**src/rtl/mul_div_unit_if.sv**
```systemverilog
// Operand/strobe/result bundle between the EX-stage issue logic and the
// iterative multiply/divide unit.
interface mul_div_unit_if;
  logic        mul_i;
  logic        div_i;
  logic [31:0] src_a;
  logic [31:0] src_b;
  logic        stall_o;
  logic        done_o;
  logic [31:0] hi_o;
  logic [31:0] lo_o;

  modport master (
    output mul_i, div_i, src_a, src_b,
    input  stall_o, done_o, hi_o, lo_o
  );

  modport slave (
    input  mul_i, div_i, src_a, src_b,
    output stall_o, done_o, hi_o, lo_o
  );
endinterface

```
**src/rtl/mul_div_unit.sv**
```systemverilog
// Iterative signed mult/div (32 iterations on magnitudes) writing HI/LO,
// stalling the pipeline while an operation is in flight.
module mul_div_unit (
  input  logic          clk,
  input  logic          rst_n,
  mul_div_unit_if.slave bus
);

  typedef enum logic [1:0] {
    IDLE = 2'd0,
    RUN  = 2'd1,
    DONE = 2'd2
  } state_e;

  state_e      state_q, state_d;
  logic [4:0]  cnt_q, cnt_d;
  logic        op_div_q, op_div_d;
  logic        neg_q, neg_d;
  logic        rem_neg_q, rem_neg_d;
  logic [31:0] opnd_q, opnd_d;
  logic [63:0] work_q, work_d;
  logic [31:0] hi_q, hi_d;
  logic [31:0] lo_q, lo_d;

  logic        start;
  logic [31:0] abs_a;
  logic [31:0] abs_b;
  logic [32:0] add_sum;
  logic [32:0] sub_diff;
  logic [63:0] shl;
  logic [63:0] step;
  logic [63:0] prod_fix;
  logic [31:0] quo_fix;
  logic [31:0] rem_fix;

  always_ff @(posedge clk or negedge rst_n) begin
    if (!rst_n) begin
      state_q   <= IDLE;
      cnt_q     <= 5'd0;
      op_div_q  <= 1'b0;
      neg_q     <= 1'b0;
      rem_neg_q <= 1'b0;
      opnd_q    <= 32'd0;
      work_q    <= 64'd0;
      hi_q      <= 32'd0;
      lo_q      <= 32'd0;
    end else begin
      state_q   <= state_d;
      cnt_q     <= cnt_d;
      op_div_q  <= op_div_d;
      neg_q     <= neg_d;
      rem_neg_q <= rem_neg_d;
      opnd_q    <= opnd_d;
      work_q    <= work_d;
      hi_q      <= hi_d;
      lo_q      <= lo_d;
    end
  end

  always_comb begin
    state_d = state_q;
    case (state_q)
      IDLE:    if (bus.mul_i || bus.div_i) state_d = RUN;
      RUN:     if (cnt_q == 5'd31) state_d = DONE;
      DONE:    state_d = IDLE;
      default: state_d = IDLE;
    endcase
  end

  assign start = (state_q == IDLE) && (bus.mul_i || bus.div_i);
  assign abs_a = bus.src_a[31] ? (~bus.src_a + 32'd1) : bus.src_a;
  assign abs_b = bus.src_b[31] ? (~bus.src_b + 32'd1) : bus.src_b;

  // Multiply: add multiplicand into the upper half when the low bit is set, then shift right.
  assign add_sum = {1'b0, work_q[63:32]} + {1'b0, (work_q[0] ? opnd_q : 32'd0)};
  // Divide: shift left, trial-subtract divisor from the upper half, keep it if non-negative.
  assign shl      = {work_q[62:0], 1'b0};
  assign sub_diff = {1'b0, shl[63:32]} - {1'b0, opnd_q};

  always_comb begin
    step = {add_sum, work_q[31:1]};
    if (op_div_q) begin
      step = sub_diff[32] ? shl : {sub_diff[31:0], shl[31:1], 1'b1};
    end
  end

  assign prod_fix = neg_q ? (~step + 64'd1) : step;
  assign quo_fix  = neg_q ? (~step[31:0] + 32'd1) : step[31:0];
  assign rem_fix  = rem_neg_q ? (~step[63:32] + 32'd1) : step[63:32];

  always_comb begin
    cnt_d     = cnt_q;
    op_div_d  = op_div_q;
    neg_d     = neg_q;
    rem_neg_d = rem_neg_q;
    opnd_d    = opnd_q;
    work_d    = work_q;
    hi_d      = hi_q;
    lo_d      = lo_q;
    if (start) begin
      cnt_d     = 5'd0;
      op_div_d  = !bus.mul_i;
      rem_neg_d = bus.src_a[31];
      if (bus.mul_i) begin
        opnd_d = abs_a;
        work_d = {32'd0, abs_b};
        neg_d  = bus.src_a[31] ^ bus.src_b[31];
      end else begin
        opnd_d = abs_b;
        work_d = {32'd0, abs_a};
        // A zero divisor yields an all-ones quotient that must not be negated.
        neg_d  = (bus.src_a[31] ^ bus.src_b[31]) && (bus.src_b != 32'd0);
      end
    end else if (state_q == RUN) begin
      work_d = step;
      cnt_d  = cnt_q + 5'd1;
      if (cnt_q == 5'd31) begin
        if (op_div_q) begin
          hi_d = rem_fix;
          lo_d = quo_fix;
        end else begin
          hi_d = prod_fix[63:32];
          lo_d = prod_fix[31:0];
        end
      end
    end
  end

  always_comb begin
    bus.stall_o = 1'b0;
    bus.done_o  = 1'b0;
    case (state_q)
      IDLE:    bus.stall_o = bus.mul_i || bus.div_i;
      RUN:     bus.stall_o = 1'b1;
      DONE:    bus.done_o  = 1'b1;
      default: bus.stall_o = 1'b0;
    endcase
  end

  assign bus.hi_o = hi_q;
  assign bus.lo_o = lo_q;

endmodule
```
**src/flat_wrapper.sv**
```systemverilog
// flat-port wrapper written by rule: the top's interface ports become plain ports
module mul_div_unit_flat 
  (clk, rst_n, bus_mul_i, bus_div_i, bus_src_a, bus_src_b, bus_stall_o, bus_done_o, bus_hi_o, bus_lo_o);
  mul_div_unit_if bus_i ();
  input  logic clk;
  input  logic rst_n;
  input wire logic [$bits(bus_i.mul_i)-1:0] bus_mul_i;
  input wire logic [$bits(bus_i.div_i)-1:0] bus_div_i;
  input wire logic [$bits(bus_i.src_a)-1:0] bus_src_a;
  input wire logic [$bits(bus_i.src_b)-1:0] bus_src_b;
  output wire logic [$bits(bus_i.stall_o)-1:0] bus_stall_o;
  output wire logic [$bits(bus_i.done_o)-1:0] bus_done_o;
  output wire logic [$bits(bus_i.hi_o)-1:0] bus_hi_o;
  output wire logic [$bits(bus_i.lo_o)-1:0] bus_lo_o;
  assign bus_i.mul_i = bus_mul_i;
  assign bus_i.div_i = bus_div_i;
  assign bus_i.src_a = bus_src_a;
  assign bus_i.src_b = bus_src_b;
  assign bus_stall_o = bus_i.stall_o;
  assign bus_done_o = bus_i.done_o;
  assign bus_hi_o = bus_i.hi_o;
  assign bus_lo_o = bus_i.lo_o;
  mul_div_unit u_core (.clk(clk), .rst_n(rst_n), .bus(bus_i));
endmodule
```
**config.mk**
```make
export PLATFORM = asap7
export DESIGN_NAME = mul_div_unit_flat
export DESIGN_NICKNAME = d
export VERILOG_FILES = /design/src/rtl/mul_div_unit_if.sv /design/src/rtl/mul_div_unit.sv /design/src/flat_wrapper.sv
export SDC_FILE = /design/constraint.sdc
export NUM_CORES = 1
export LEC_CHECK = 0
export BUFFER_PORTS_ARGS = -buffer_cell BUFx2_ASAP7_75t_R
export CORE_MARGIN = 2
export CORE_UTILIZATION = 55
export CORNER = BC
export CTS_CLUSTER_SIZE = 30
export DETAILED_ROUTE_END_ITERATION = 16
export GPL_TIMING_DRIVEN = 0
export HOLD_SLACK_MARGIN = 2.0
export PLACE_DENSITY = 0.86
export SYNTH_ARGS = -nofsm -noshare
export SYNTH_HDL_FRONTEND = slang
export SYNTH_SLANG_ARGS = --single-unit
```
**constraint.sdc**
```tcl
# times in ps, capacitances in fF
create_clock -name clk -period 990 [get_ports clk]
set_input_delay 148.5 -clock clk [delete_from_list [all_inputs] [get_ports clk]]
set_output_delay 148.5 -clock clk [all_outputs]
set_load 0.5 [all_outputs]
```
==> results.md, run 1 <==
- Status: finished, final reports clean
- Crit start category: flip-flop
- Cts repair resizes: 0
- Hold Violations, Final: 0
- Longest Clk Path Bufs: 2
- Clock slew at reported path FFs: 11 ps
- Cell area after synthesis: 302 sq um
- Buffers on Ports: 133
- Clock root cell: BUFx8
- Layout area overhead: 10.0%
- Die area: 753 sq um
- First-pass GRT wire length: 13.9 mm
- CP endpoint kind: flip-flop
- Worst Reg-to-Reg Cells: 21
- Synth top cells by count: AO21x1 (218), AND2x2 (174), XNOR2x2 (173)
- Reg2Reg Setup Slack: 333 ps
- Adder-cell area share of the yosys netlist: 1.79%
- Synth async-reset ratio: 100%
- Clk_skew: 8.00 ps
- Largest net degree at the start of global routing: 77
- Post-route minimum period: 657 ps
- Largest family of logic cells by synthesized area: compound AO/OA/AOI/OAI gates
- Max-slew violation count: 0
- Vias in the first global route: 23600
- Floorplan core area: 543 sq um
- Detailed Route Iter0 Violations: 1031
- Highest Signal Layer: M7
- Syn_area_per_cell: 0.123 sq um
- Critical Path RT: 1039 ps
- Die Y: 27.4 um
- Setup crit start: u_core.work_q[0]
- Initial Util: 55.7%
- Cell row count: 86
- DR WL M3: 4.50 mm
- Crit Path Max Fanout: 10
- Synth area leader: DFFASRHQNx1
- WL final: 9.66 mm
- Average wire per standard cell: 3.26 um
- Worst Max-Slew Pin Slew: 146 ps
- CP arrival: 706 ps
- Simple-gate share of the synthesized area: 26.0%
- Final period util: 66.4%
- Setup ws final: 333 ps
- Top-count cell post-synth: AO21x1
- Die W: 27.4 um
- Xor and xnor area share after synthesis: 11.8%
- Vias per cell: 9.39
- Share of layout cells above drive strength 1: 43.8%
- Hold_ws: 40.9 ps
- HPWL Detailed: 7.76 mm
- CTS tree: built
- Synthesized instance count: 2455
- Residual DRC: 0
- Antenna Cells: 0
- Sequential area share after synthesis: 21.3%
- Synthesized flop and latch total: 170
- CP endpoint: u_core.bus.hi_o[28]
- M2 Wirelength: 2.64 mm
- I/O Pins: 134
- Worst rel slew slack: 54.5%
- Post-route ant nets: 0
- Nets: 2848
- Setup Buffers After CTS: 0
- Synth cell types: 54
- Area share of the largest cell type after synthesis: 21.3%
- Num CTS Buffers: 17
- CTS HTree Levels: 4
- Dpl ws: 357 ps
- M4 WL post-DR: 1.95 mm
- TritonCTS Sinks: 170
- Crit Reg-Reg Startpoint: u_core.work_q[0]
- Initial DRT Pass Iterations: 7
- Clock Latency Late Sink: 66 ps
- Critical path type: flip-flop to flip-flop
- Ys flop type: DFFASRHQNx1
- # hold bufs at CTS: 0
- Final Non-Filler Cells: 2963
- R2r endpoint: u_core.bus.hi_o[28]
- Synth top area cells: DFFASRHQNx1 (21%), XNOR2x2 (9.2%), AO21x1 (6.3%), OA21x2 (5.4%), AND2x2 (5.0%)
- Max-Cap Viols: 0
- RSZ-0062 raised after global routing: no
- HP Class: flip-flop to flip-flop
- GR Overflow Total: 0
- Fmax: 1520 MHz
- Setup TNS: 0 ps
- Global-route usage over all layers: 14.7%
- Final setup violation count: 0
- Via Count: 27800
- GP Congestion: 0.687
- Compound-cell area share of the yosys netlist: 31.5%
- Inst Count DP: 2931
- Ys Warns: 1
[per-stage QoR]
step | utilization [%] | cell area [sq um]
CTS | 61.2 | 333
floorplan | - | 310
detailed placement | 59.9 | 325
global route | 61.2 | 333
global placement | 59.7 | 324
finish | 61.2 | 333
[registers in the layout (all words and copies together) (netlist names)]
| register | cells |
|---|---|
| u_core.work_q | 64 |
| u_core.bus.hi_o | 32 |
| u_core.bus.lo_o | 32 |
| u_core.opnd_q | 32 |
| u_core.cnt_q | 5 |
| u_core.state_q | 2 |
| u_core.neg_q | 1 |
| u_core.op_div_q | 1 |
| u_core.rem_neg_q | 1 |
[layer usage]
layer  global-route usage (%)  up-vias
M1                          -     9321
M2                       31.2    14600
M3                       28.9     3350
M4                       6.58      477
M5                       4.51       49
M6                      0.452       18
M7                      0.802        -
[cell families after synthesis]
| kind of cell | Yosys count |
|---|---|
| simple gates | 840 |
| compound gates | 813 |
| buf+inv | 368 |
| xor+xnor | 223 |
| flops | 170 |
| fa+ha+maj | 40 |
| other cells | 1 |
[cell usage in the layout, fill, tap and decap left out, types with 18 or more instances in the layout]
master / instances
DFFASRHQNx1: 170
XNOR2x2: 173
AO221x1: 24
MAJx2: 38
OA211x2: 119
TIEHIx1: 170
OAI22x1: 33
OA21x2: 160
NAND2x1: 148
AO32x1: 21
INVx1: 172
AND3x1: 102
AOI21x1: 65
BUFx3: 23
AO22x1: 26
AND5x1: 22
AND4x1: 53
BUFx16f: 18
NOR2x1: 73
BUFx2: 291
AND2x2: 174
AO21x1: 218
OR5x1: 30
OR3x1: 86
OAI21x1: 50
OR2x2: 69
OR4x1: 52
XOR2x2: 48
[area by class of cell]
cell class | instances | area [sq um]
fill | 2678 | 210
tap | 172 | 5.02
sequential | 170 | 64.4
timing repair buffer | 135 | 10.4
clock inverter | 13 | 2.13
tie | 170 | 7.44
clock buffer | 19 | 5.45
multi-input combinational | 1916 | 215
inverter | 173 | 7.58
buffer | 195 | 15.3
[worst max-delay path, stage by stage (launching register included)]
cell and delay [ps]:
DFFASRHQNx1 38, BUFx3 20, BUFx2 28, BUFx2 34, BUFx2 35, BUFx2 37
BUFx2 37, OR2x2 27, FAx1 22, INVx1 19, AO21x1 18, AO221x1 28
AO21x1 32, AOI211x1 32, OA211x2 30, AO211x2 18, AO221x1 34, AND3x1 34
AND4x1 36, AO21x1 20, AO221x1 22, AND4x1 21
[worst min path at each step]
stage / from / end / slack [ps] / cells past startpoint
after detailed placement: u_core.work_q[10] / u_core.work_q[10] / 41 / 1
after CTS: u_core.work_q[26] / u_core.work_q[26] / 41 / 1
final: u_core.work_q[26] / u_core.work_q[26] / 41 / 1
after floorplan: u_core.work_q[26] / u_core.work_q[26] / 38 / 1
after global placement: u_core.work_q[26] / u_core.work_q[26] / 40 / 1
after global routing: u_core.work_q[10] / u_core.work_q[10] / 42 / 1
Power of run 1 is left out: the tool's default activity adds up to more than one toggle a clock period on the data nets, which glitch-free logic cannot reach.
==> run 2, diff against run 1 <==
--- a/config.mk
+++ b/config.mk
@@ -13,7 +13,7 @@
 export DETAILED_ROUTE_END_ITERATION = 16
 export GPL_TIMING_DRIVEN = 0
 export HOLD_SLACK_MARGIN = 2.0
-export PLACE_DENSITY = 0.86
+export PLACE_DENSITY = 0.89
 export SYNTH_ARGS = -nofsm -noshare
 export SYNTH_HDL_FRONTEND = slang
 export SYNTH_SLANG_ARGS = --single-unit
==> constraint.sdc (replaced) <==
# times in ps, capacitances in fF
create_clock -name clk -period 600 [get_ports clk]
set_input_delay 90 -clock clk [delete_from_list [all_inputs] [get_ports clk]]
set_output_delay 90 -clock clk [all_outputs]
set_load 0.5 [all_outputs]
==> results.md, run 2 (synthesized netlist as in run 1, its figures left out) <==
- Status: finished, final reports clean (unchanged)
- Worst rel slew slack: 43.0% (was 54.5%)
- Flip-flop count of the largest register after layout: 64 (unchanged)
- Fmax: 1690 MHz (was 1520 MHz)
- Die W: 27.4 um (unchanged)
- Critical Path RT: 649 ps (was 1039 ps)
- Share of layout cells above drive strength 1: 43.7% (was 43.8%)
- Nets: 2846 (was 2848)
- CTS HTree Levels: 4 (unchanged)
- Inst Count DP: 2932 (was 2931)
- HP Class: flip-flop to flip-flop (unchanged)
- Floorplan core area: 543 sq um (unchanged)
- Placed instance area: 325 sq um (about the same)
- Initial DRT Pass Iterations: 5 (was 7)
- TritonCTS Sinks: 170 (unchanged)
- Worst Max-Slew Pin Slew: 182 ps (was 146 ps)
- Cell row count: 86 (unchanged)
- Post-route ant nets: 0 (unchanged)
- Commonest non-fill, non-tap cell in the layout: BUFx2 (unchanged)
- Max-slew violation count: 0 (unchanged)
- Top reg by flops: u_core.work_q (unchanged)
- Post-route minimum period: 591 ps (was 657 ps)
- Die Y: 27.4 um (unchanged)
- Num CTS Buffers: 17 (unchanged)
- Vias in the first global route: 24000 (was 23600)
- Crit start category: flip-flop (unchanged)
- GR Overflow Total: 0 (unchanged)
- WL final: 9.63 mm (was 9.66 mm)
- Buffers on Ports: 133 (unchanged)
- Setup Buffers After CTS: 0 (unchanged)
- Clock Latency Late Sink: 66 ps (about the same)
- Clock root cell: BUFx8 (unchanged)
- Longest Clk Path Bufs: 2 (unchanged)
- HPWL Detailed: 7.77 mm (was 7.76 mm)
- Max-Cap Viols: 0 (unchanged)
- Layout area overhead: 10.5% (was 10.0%)
- Setup TNS: 0 ps (unchanged)
- Largest net degree at the start of global routing: 72 (was 77)
- I/O Pins: 134 (unchanged)
- First-pass GRT wire length: 13.9 mm (about the same)
- Cts repair resizes: 0 (unchanged)
- Antenna Cells: 0 (unchanged)
- Die area: 753 sq um (unchanged)
- CP arrival: 640 ps (was 706 ps)
- Final Non-Filler Cells: 2961 (was 2963)
- Crit Path Max Fanout: 37 (was 10)
- CP endpoint kind: flip-flop (unchanged)
- Final Instance Area: 334 sq um (was 333 sq um)
- # hold bufs at CTS: 0 (unchanged)
- Hold Violations, Final: 0 (unchanged)
- Final setup violation count: 0 (unchanged)
- Residual DRC: 0 (unchanged)
- Initial Util: 55.7% (unchanged)
- Most frequent cells in the layout: BUFx2 (287), AO21x1 (218), AND2x2 (174) (was BUFx2 (291), AO21x1 (218), AND2x2 (174))
- RSZ-0062 raised after global routing: no (unchanged)
- Clk_skew: 8.89 ps (was 8.00 ps)
- Vias per cell: 9.39 (about the same)
- Average wire per standard cell: 3.25 um (was 3.26 um)
- GP Congestion: 0.684 (was 0.687)
- Via Count: 27800 (about the same)
- Final core utilization: 61.5% (was 61.2%)
- Final period util: 98.4% (was 66.4%)
- Critical path type: flip-flop to flip-flop (unchanged)
- Fillers: 2536 (was 2678)
- Clock slew at reported path FFs: 12 ps (was 11 ps)
- Global-route usage over all layers: 14.7% (about the same)
- CTS tree: built (unchanged)
- Detailed Route Iter0 Violations: 800 (was 1031)
==> run 2: cell count changes in the layout (fill, tap and decap cells not counted) <==
cell / delta
BUFx2: -4
CKINVDCx6p67: +3
INVx3: -2
INVx4: -2
BUFx16f: +1
CKINVDCx5p33: +1
CKINVDCx8: +1
==> run 2: layer usage <==
layer  global-route usage (%)  wire length, um
M7                      0.368               26
M6                      0.403               65
M5                       5.49              557
M4                       6.87             1970
M3                       29.0             4510
M2                       30.1             2490
==> run 2: final timing paths <==
check | slack [ps] | startpoint | endpoint | cells after the start
worst max-delay path | 9 | u_core.work_q[0] | u_core.bus.hi_o[28] | 18
worst min-delay path | 41 | u_core.work_q[9] | u_core.work_q[9] | 1
worst max register to register | 9 | u_core.work_q[0] | u_core.bus.hi_o[28] | 18
worst min register to register | 41 | u_core.work_q[9] | u_core.work_q[9] | 1
max in group asynchronous | 461 | rst_n | u_core.bus.lo_o[14] | 3
min in group asynchronous | 47 | rst_n | u_core.work_q[53] | 2
==> run 2: worst max-delay path, stage by stage, from the launching register on <==
cell	delay (ps)
DFFASRHQNx1	39
BUFx3	20
BUFx2	28
BUFx2	54
OR2x2	38
FAx1	22
INVx1	18
AO21x1	18
AO221x1	28
AO21x1	32
AOI211x1	33
OA211x2	30
AO211x2	19
AO221x1	34
AND3x1	34
AND4x1	36
AO21x1	20
AO221x1	22
AND4x1	21
==> run 2: final cells by class <==
class	instances	area, sq um	share of cell area [%]
Multi-Input combinational cell	1916	215	64.3
Timing Repair Buffer	136	10.7	3.20
Tie cell	170	7.44	2.23
Sequential cell	170	64.4	19.3
Clock buffer	18	5.38	1.61
Buffer	192	15.1	4.52
Tap cell	172	5.02	1.50
Clock inverter	14	3.50	1.05
Inverter	173	7.58	2.27
==> run 2: through the flow <==
stage          hold WS [ps]  setup WS (ps)
3_5_place_dp           40.6          -33.8
3_3_place_gp           40.1          -28.4
4_1_cts                40.8           26.1
2_1_floorplan          38.3           49.8
6_report               40.6           9.32
5_1_grt                41.8           5.79
Power of run 2 is left out for the same reason.
==> run 3, diff against run 2 <==
--- a/config.mk
+++ b/config.mk
@@ -6,7 +6,7 @@
 export NUM_CORES = 1
 export LEC_CHECK = 0
 export BUFFER_PORTS_ARGS = -buffer_cell BUFx2_ASAP7_75t_R
-export CORE_MARGIN = 2
+export CORE_MARGIN = 1
 export CORE_UTILIZATION = 55
 export CORNER = BC
 export CTS_CLUSTER_SIZE = 30
==> constraint.sdc (replaced) <==
# times in ps, capacitances in fF
create_clock -name clk -period 509 [get_ports clk]
set_input_delay 76.35 -clock clk [delete_from_list [all_inputs] [get_ports clk]]
set_output_delay 76.35 -clock clk [all_outputs]
set_load 0.5 [all_outputs]
==> results.md, run 3 (synthesized netlist as in run 1, its figures left out) <==
- Status: finished, final reports clean (unchanged)
- R2r endpoint: u_core.bus.hi_o[21] (was u_core.bus.hi_o[28])
- CTS HTree Levels: 4 (unchanged)
- Via Count: 27800 (about the same)
- Clock slew at reported path FFs: 14 ps (was 12 ps)
- Vias per cell: 9.38 (was 9.39)
- Buffers on Ports: 133 (unchanged)
- Post-route ant nets: 0 (unchanged)
- GP Congestion: 0.703 (was 0.684)
- Final period util: 99.7% (was 98.4%)
- TritonCTS Sinks: 170 (unchanged)
- Die area: 647 sq um (was 753 sq um)
- Num CTS Buffers: 17 (unchanged)
- HPWL Detailed: 7.54 mm (was 7.77 mm)
- First-pass GRT wire length: 13.6 mm (was 13.9 mm)
- Crit Reg-Reg Startpoint: u_core.work_q[42] (was u_core.work_q[0])
- Detailed Route Iter0 Violations: 885 (was 800)
- Floorplan core area: 543 sq um (unchanged)
- CTS tree: built (unchanged)
- Hold Violations, Final: 0 (unchanged)
- Cell row count: 86 (unchanged)
- Share of layout cells above drive strength 1: 44.1% (was 43.7%)
- CP max-delay cell: OA211x2 (was BUFx2)
- Antenna Cells: 0 (unchanged)
- Reg2Reg Setup Slack: 2 ps (was 9 ps)
- Flip-flop count of the largest register after layout: 64 (unchanged)
- Worst rel slew slack: 30.0% (was 43.0%)
- I/O Pins: 134 (unchanged)
- Critical path type: flip-flop to flip-flop (unchanged)
- Clk_skew: 17.0 ps (was 8.89 ps)
- Most frequent cells in the layout: BUFx2 (284), AO21x1 (216), AND2x2 (174) (was BUFx2 (287), AO21x1 (218), AND2x2 (174))
- Cell breakdown of the critical path: BUFx3, INVx1, AO22x1, AO32x1, AOI211x1, AOI21x1, OR3x1, BUFx6f, AOI221x1, OA211x2, BUFx3, AO21x1, OA211x2, AO32x1, XOR2x2, AO21x1 (was BUFx3, BUFx2, BUFx2, OR2x2, FAx1, INVx1, AO21x1, AO221x1, AO21x1, AOI211x1, OA211x2, AO211x2, AO221x1, AND3x1, AND4x1, AO21x1, AO221x1, AND4x1)
- Clock root cell: BUFx8 (unchanged)
- RSZ-0062 raised after global routing: no (unchanged)
- WL final: 9.41 mm (was 9.63 mm)
- Die Y: 25.4 um (was 27.4 um)
- Clock Latency Late Sink: 73 ps (was 66 ps)
- Worst Reg-to-Reg Cells: 16 (was 18)
- M3 track demand over resource: 33.7% (was 29.0%)
- Vias in the first global route: 23700 (was 24000)
- CP arrival: 555 ps (was 640 ps)
- Initial Util: 55.7% (unchanged)
- Initial DRT Pass Iterations: 5 (unchanged)
- Multi-input logic area: 215 sq um (about the same)
- Longest Clk Path Bufs: 2 (unchanged)
- GR Overflow Total: 0 (unchanged)
- Largest net degree at the start of global routing: 76 (was 72)
- Layout area overhead: 10.6% (was 10.5%)
- Post-route minimum period: 507 ps (was 591 ps)
- Top reg by flops: u_core.work_q (unchanged)
- Max incr delay on CP: 48 ps (was 54 ps)
- Global routing's busiest layer: M2 (unchanged)
- Average wire per standard cell: 3.18 um (was 3.25 um)
- Residual DRC: 0 (unchanged)
- Worst Max-Slew Pin Slew: 224 ps (was 182 ps)
- HP Class: input pin to asynchronous set/reset pin (was flip-flop to flip-flop)
- Critical Path RT: 557 ps (was 649 ps)
- Hold_ws: 24.9 ps (was 40.6 ps)
- Global-route usage over all layers: 17.0% (was 14.7%)
- Die W: 25.4 um (was 27.4 um)
- Crit Path Max Fanout: 10 (was 37)
- Seq. cell area: 64.4 sq um (unchanged)
- Crit start category: flip-flop (unchanged)
- Max-Cap Viols: 0 (unchanged)
- Nets: 2849 (was 2846)
- M4 Use GR: 8.01% (was 6.87%)
- Final setup violation count: 0 (unchanged)
- M2 track demand over resource: 36.5% (was 30.1%)
- Commonest non-fill, non-tap cell in the layout: BUFx2 (unchanged)
- Fillers: 2535 (was 2536)
- Max-slew violation count: 0 (unchanged)
- Fmax: 1970 MHz (was 1690 MHz)
- CP endpoint kind: flip-flop (unchanged)
-- run 3: cell types whose count changed in the layout (fill, tap and decap cells not counted), moves of 2 or more --
cell    delta
AO21x1     -2
AO21x2     +2
BUFx2      -3
BUFx3      +5
-- run 3: what timing repair did --
action | CTS | global route
cloned | 0 | 0
setup buffers | 1 | 5
gates resized for setup | 5 | 5
hold buffers | 0 | 0
pin swaps | 1 | 6
setup endpoints to repair | 28 | 18
-- run 3: layout make-up --
type | count | share of cell area (%)
Buffer | 190 | 4.50
Clock buffer | 18 | 1.66
Clock inverter | 13 | 0.933
Inverter | 173 | 2.27
Multi-Input combinational cell | 1916 | 64.4
Sequential cell | 170 | 19.3
Tap cell | 172 | 1.50
Tie cell | 170 | 2.22
Timing Repair Buffer | 141 | 3.26
-- run 3: metal layers --
metal,up-vias,routed length [um]
M1,9321,-
M2,14400,2530
M3,3509,4440
M4,475,1960
M5,51,420
M6,8,43
M7,-,10
-- run 3: through the flow --
stage                     instances  area [sq um]  worst slack [ps]  TNS (ps)  utilization, %
after floorplan                2624           310             0.162         0               -
after global placement         2929           325             -66.3     -1185            59.8
after detailed placement       2931           325             -70.4     -1299            59.9
after CTS                      2959           334              10.1         0            61.5
after global routing           2963           334              1.82         0            61.6
final                          2963           334              1.58         0            61.6
-- run 3: critical path: cells and delay by family, from the launching register on --
family,cells,cell delay [ps]
flip-flops,1,45
AO/OA/AOI/OAI,10,293
buffers and inverters,4,85
XOR/XNOR,1,26
AND/OR/NAND/NOR,1,23
-- run 3: worst max-delay path by stage --
stage | from | end | slack (ps) | depth (start not counted)
after floorplan | u_core.work_q[0] | u_core.bus.hi_o[10] | 0.2 | 23
after global placement | u_core.work_q[0] | u_core.bus.hi_o[10] | -66 | 23
after detailed placement | u_core.work_q[0] | u_core.bus.hi_o[10] | -70 | 23
after CTS | u_core.work_q[0] | u_core.bus.hi_o[10] | 10 | 19
after global routing | u_core.work_q[0] | u_core.bus.hi_o[28] | 2 | 16
final | u_core.work_q[42] | u_core.bus.hi_o[21] | 2 | 16
Power of run 3 is left out for the same reason.
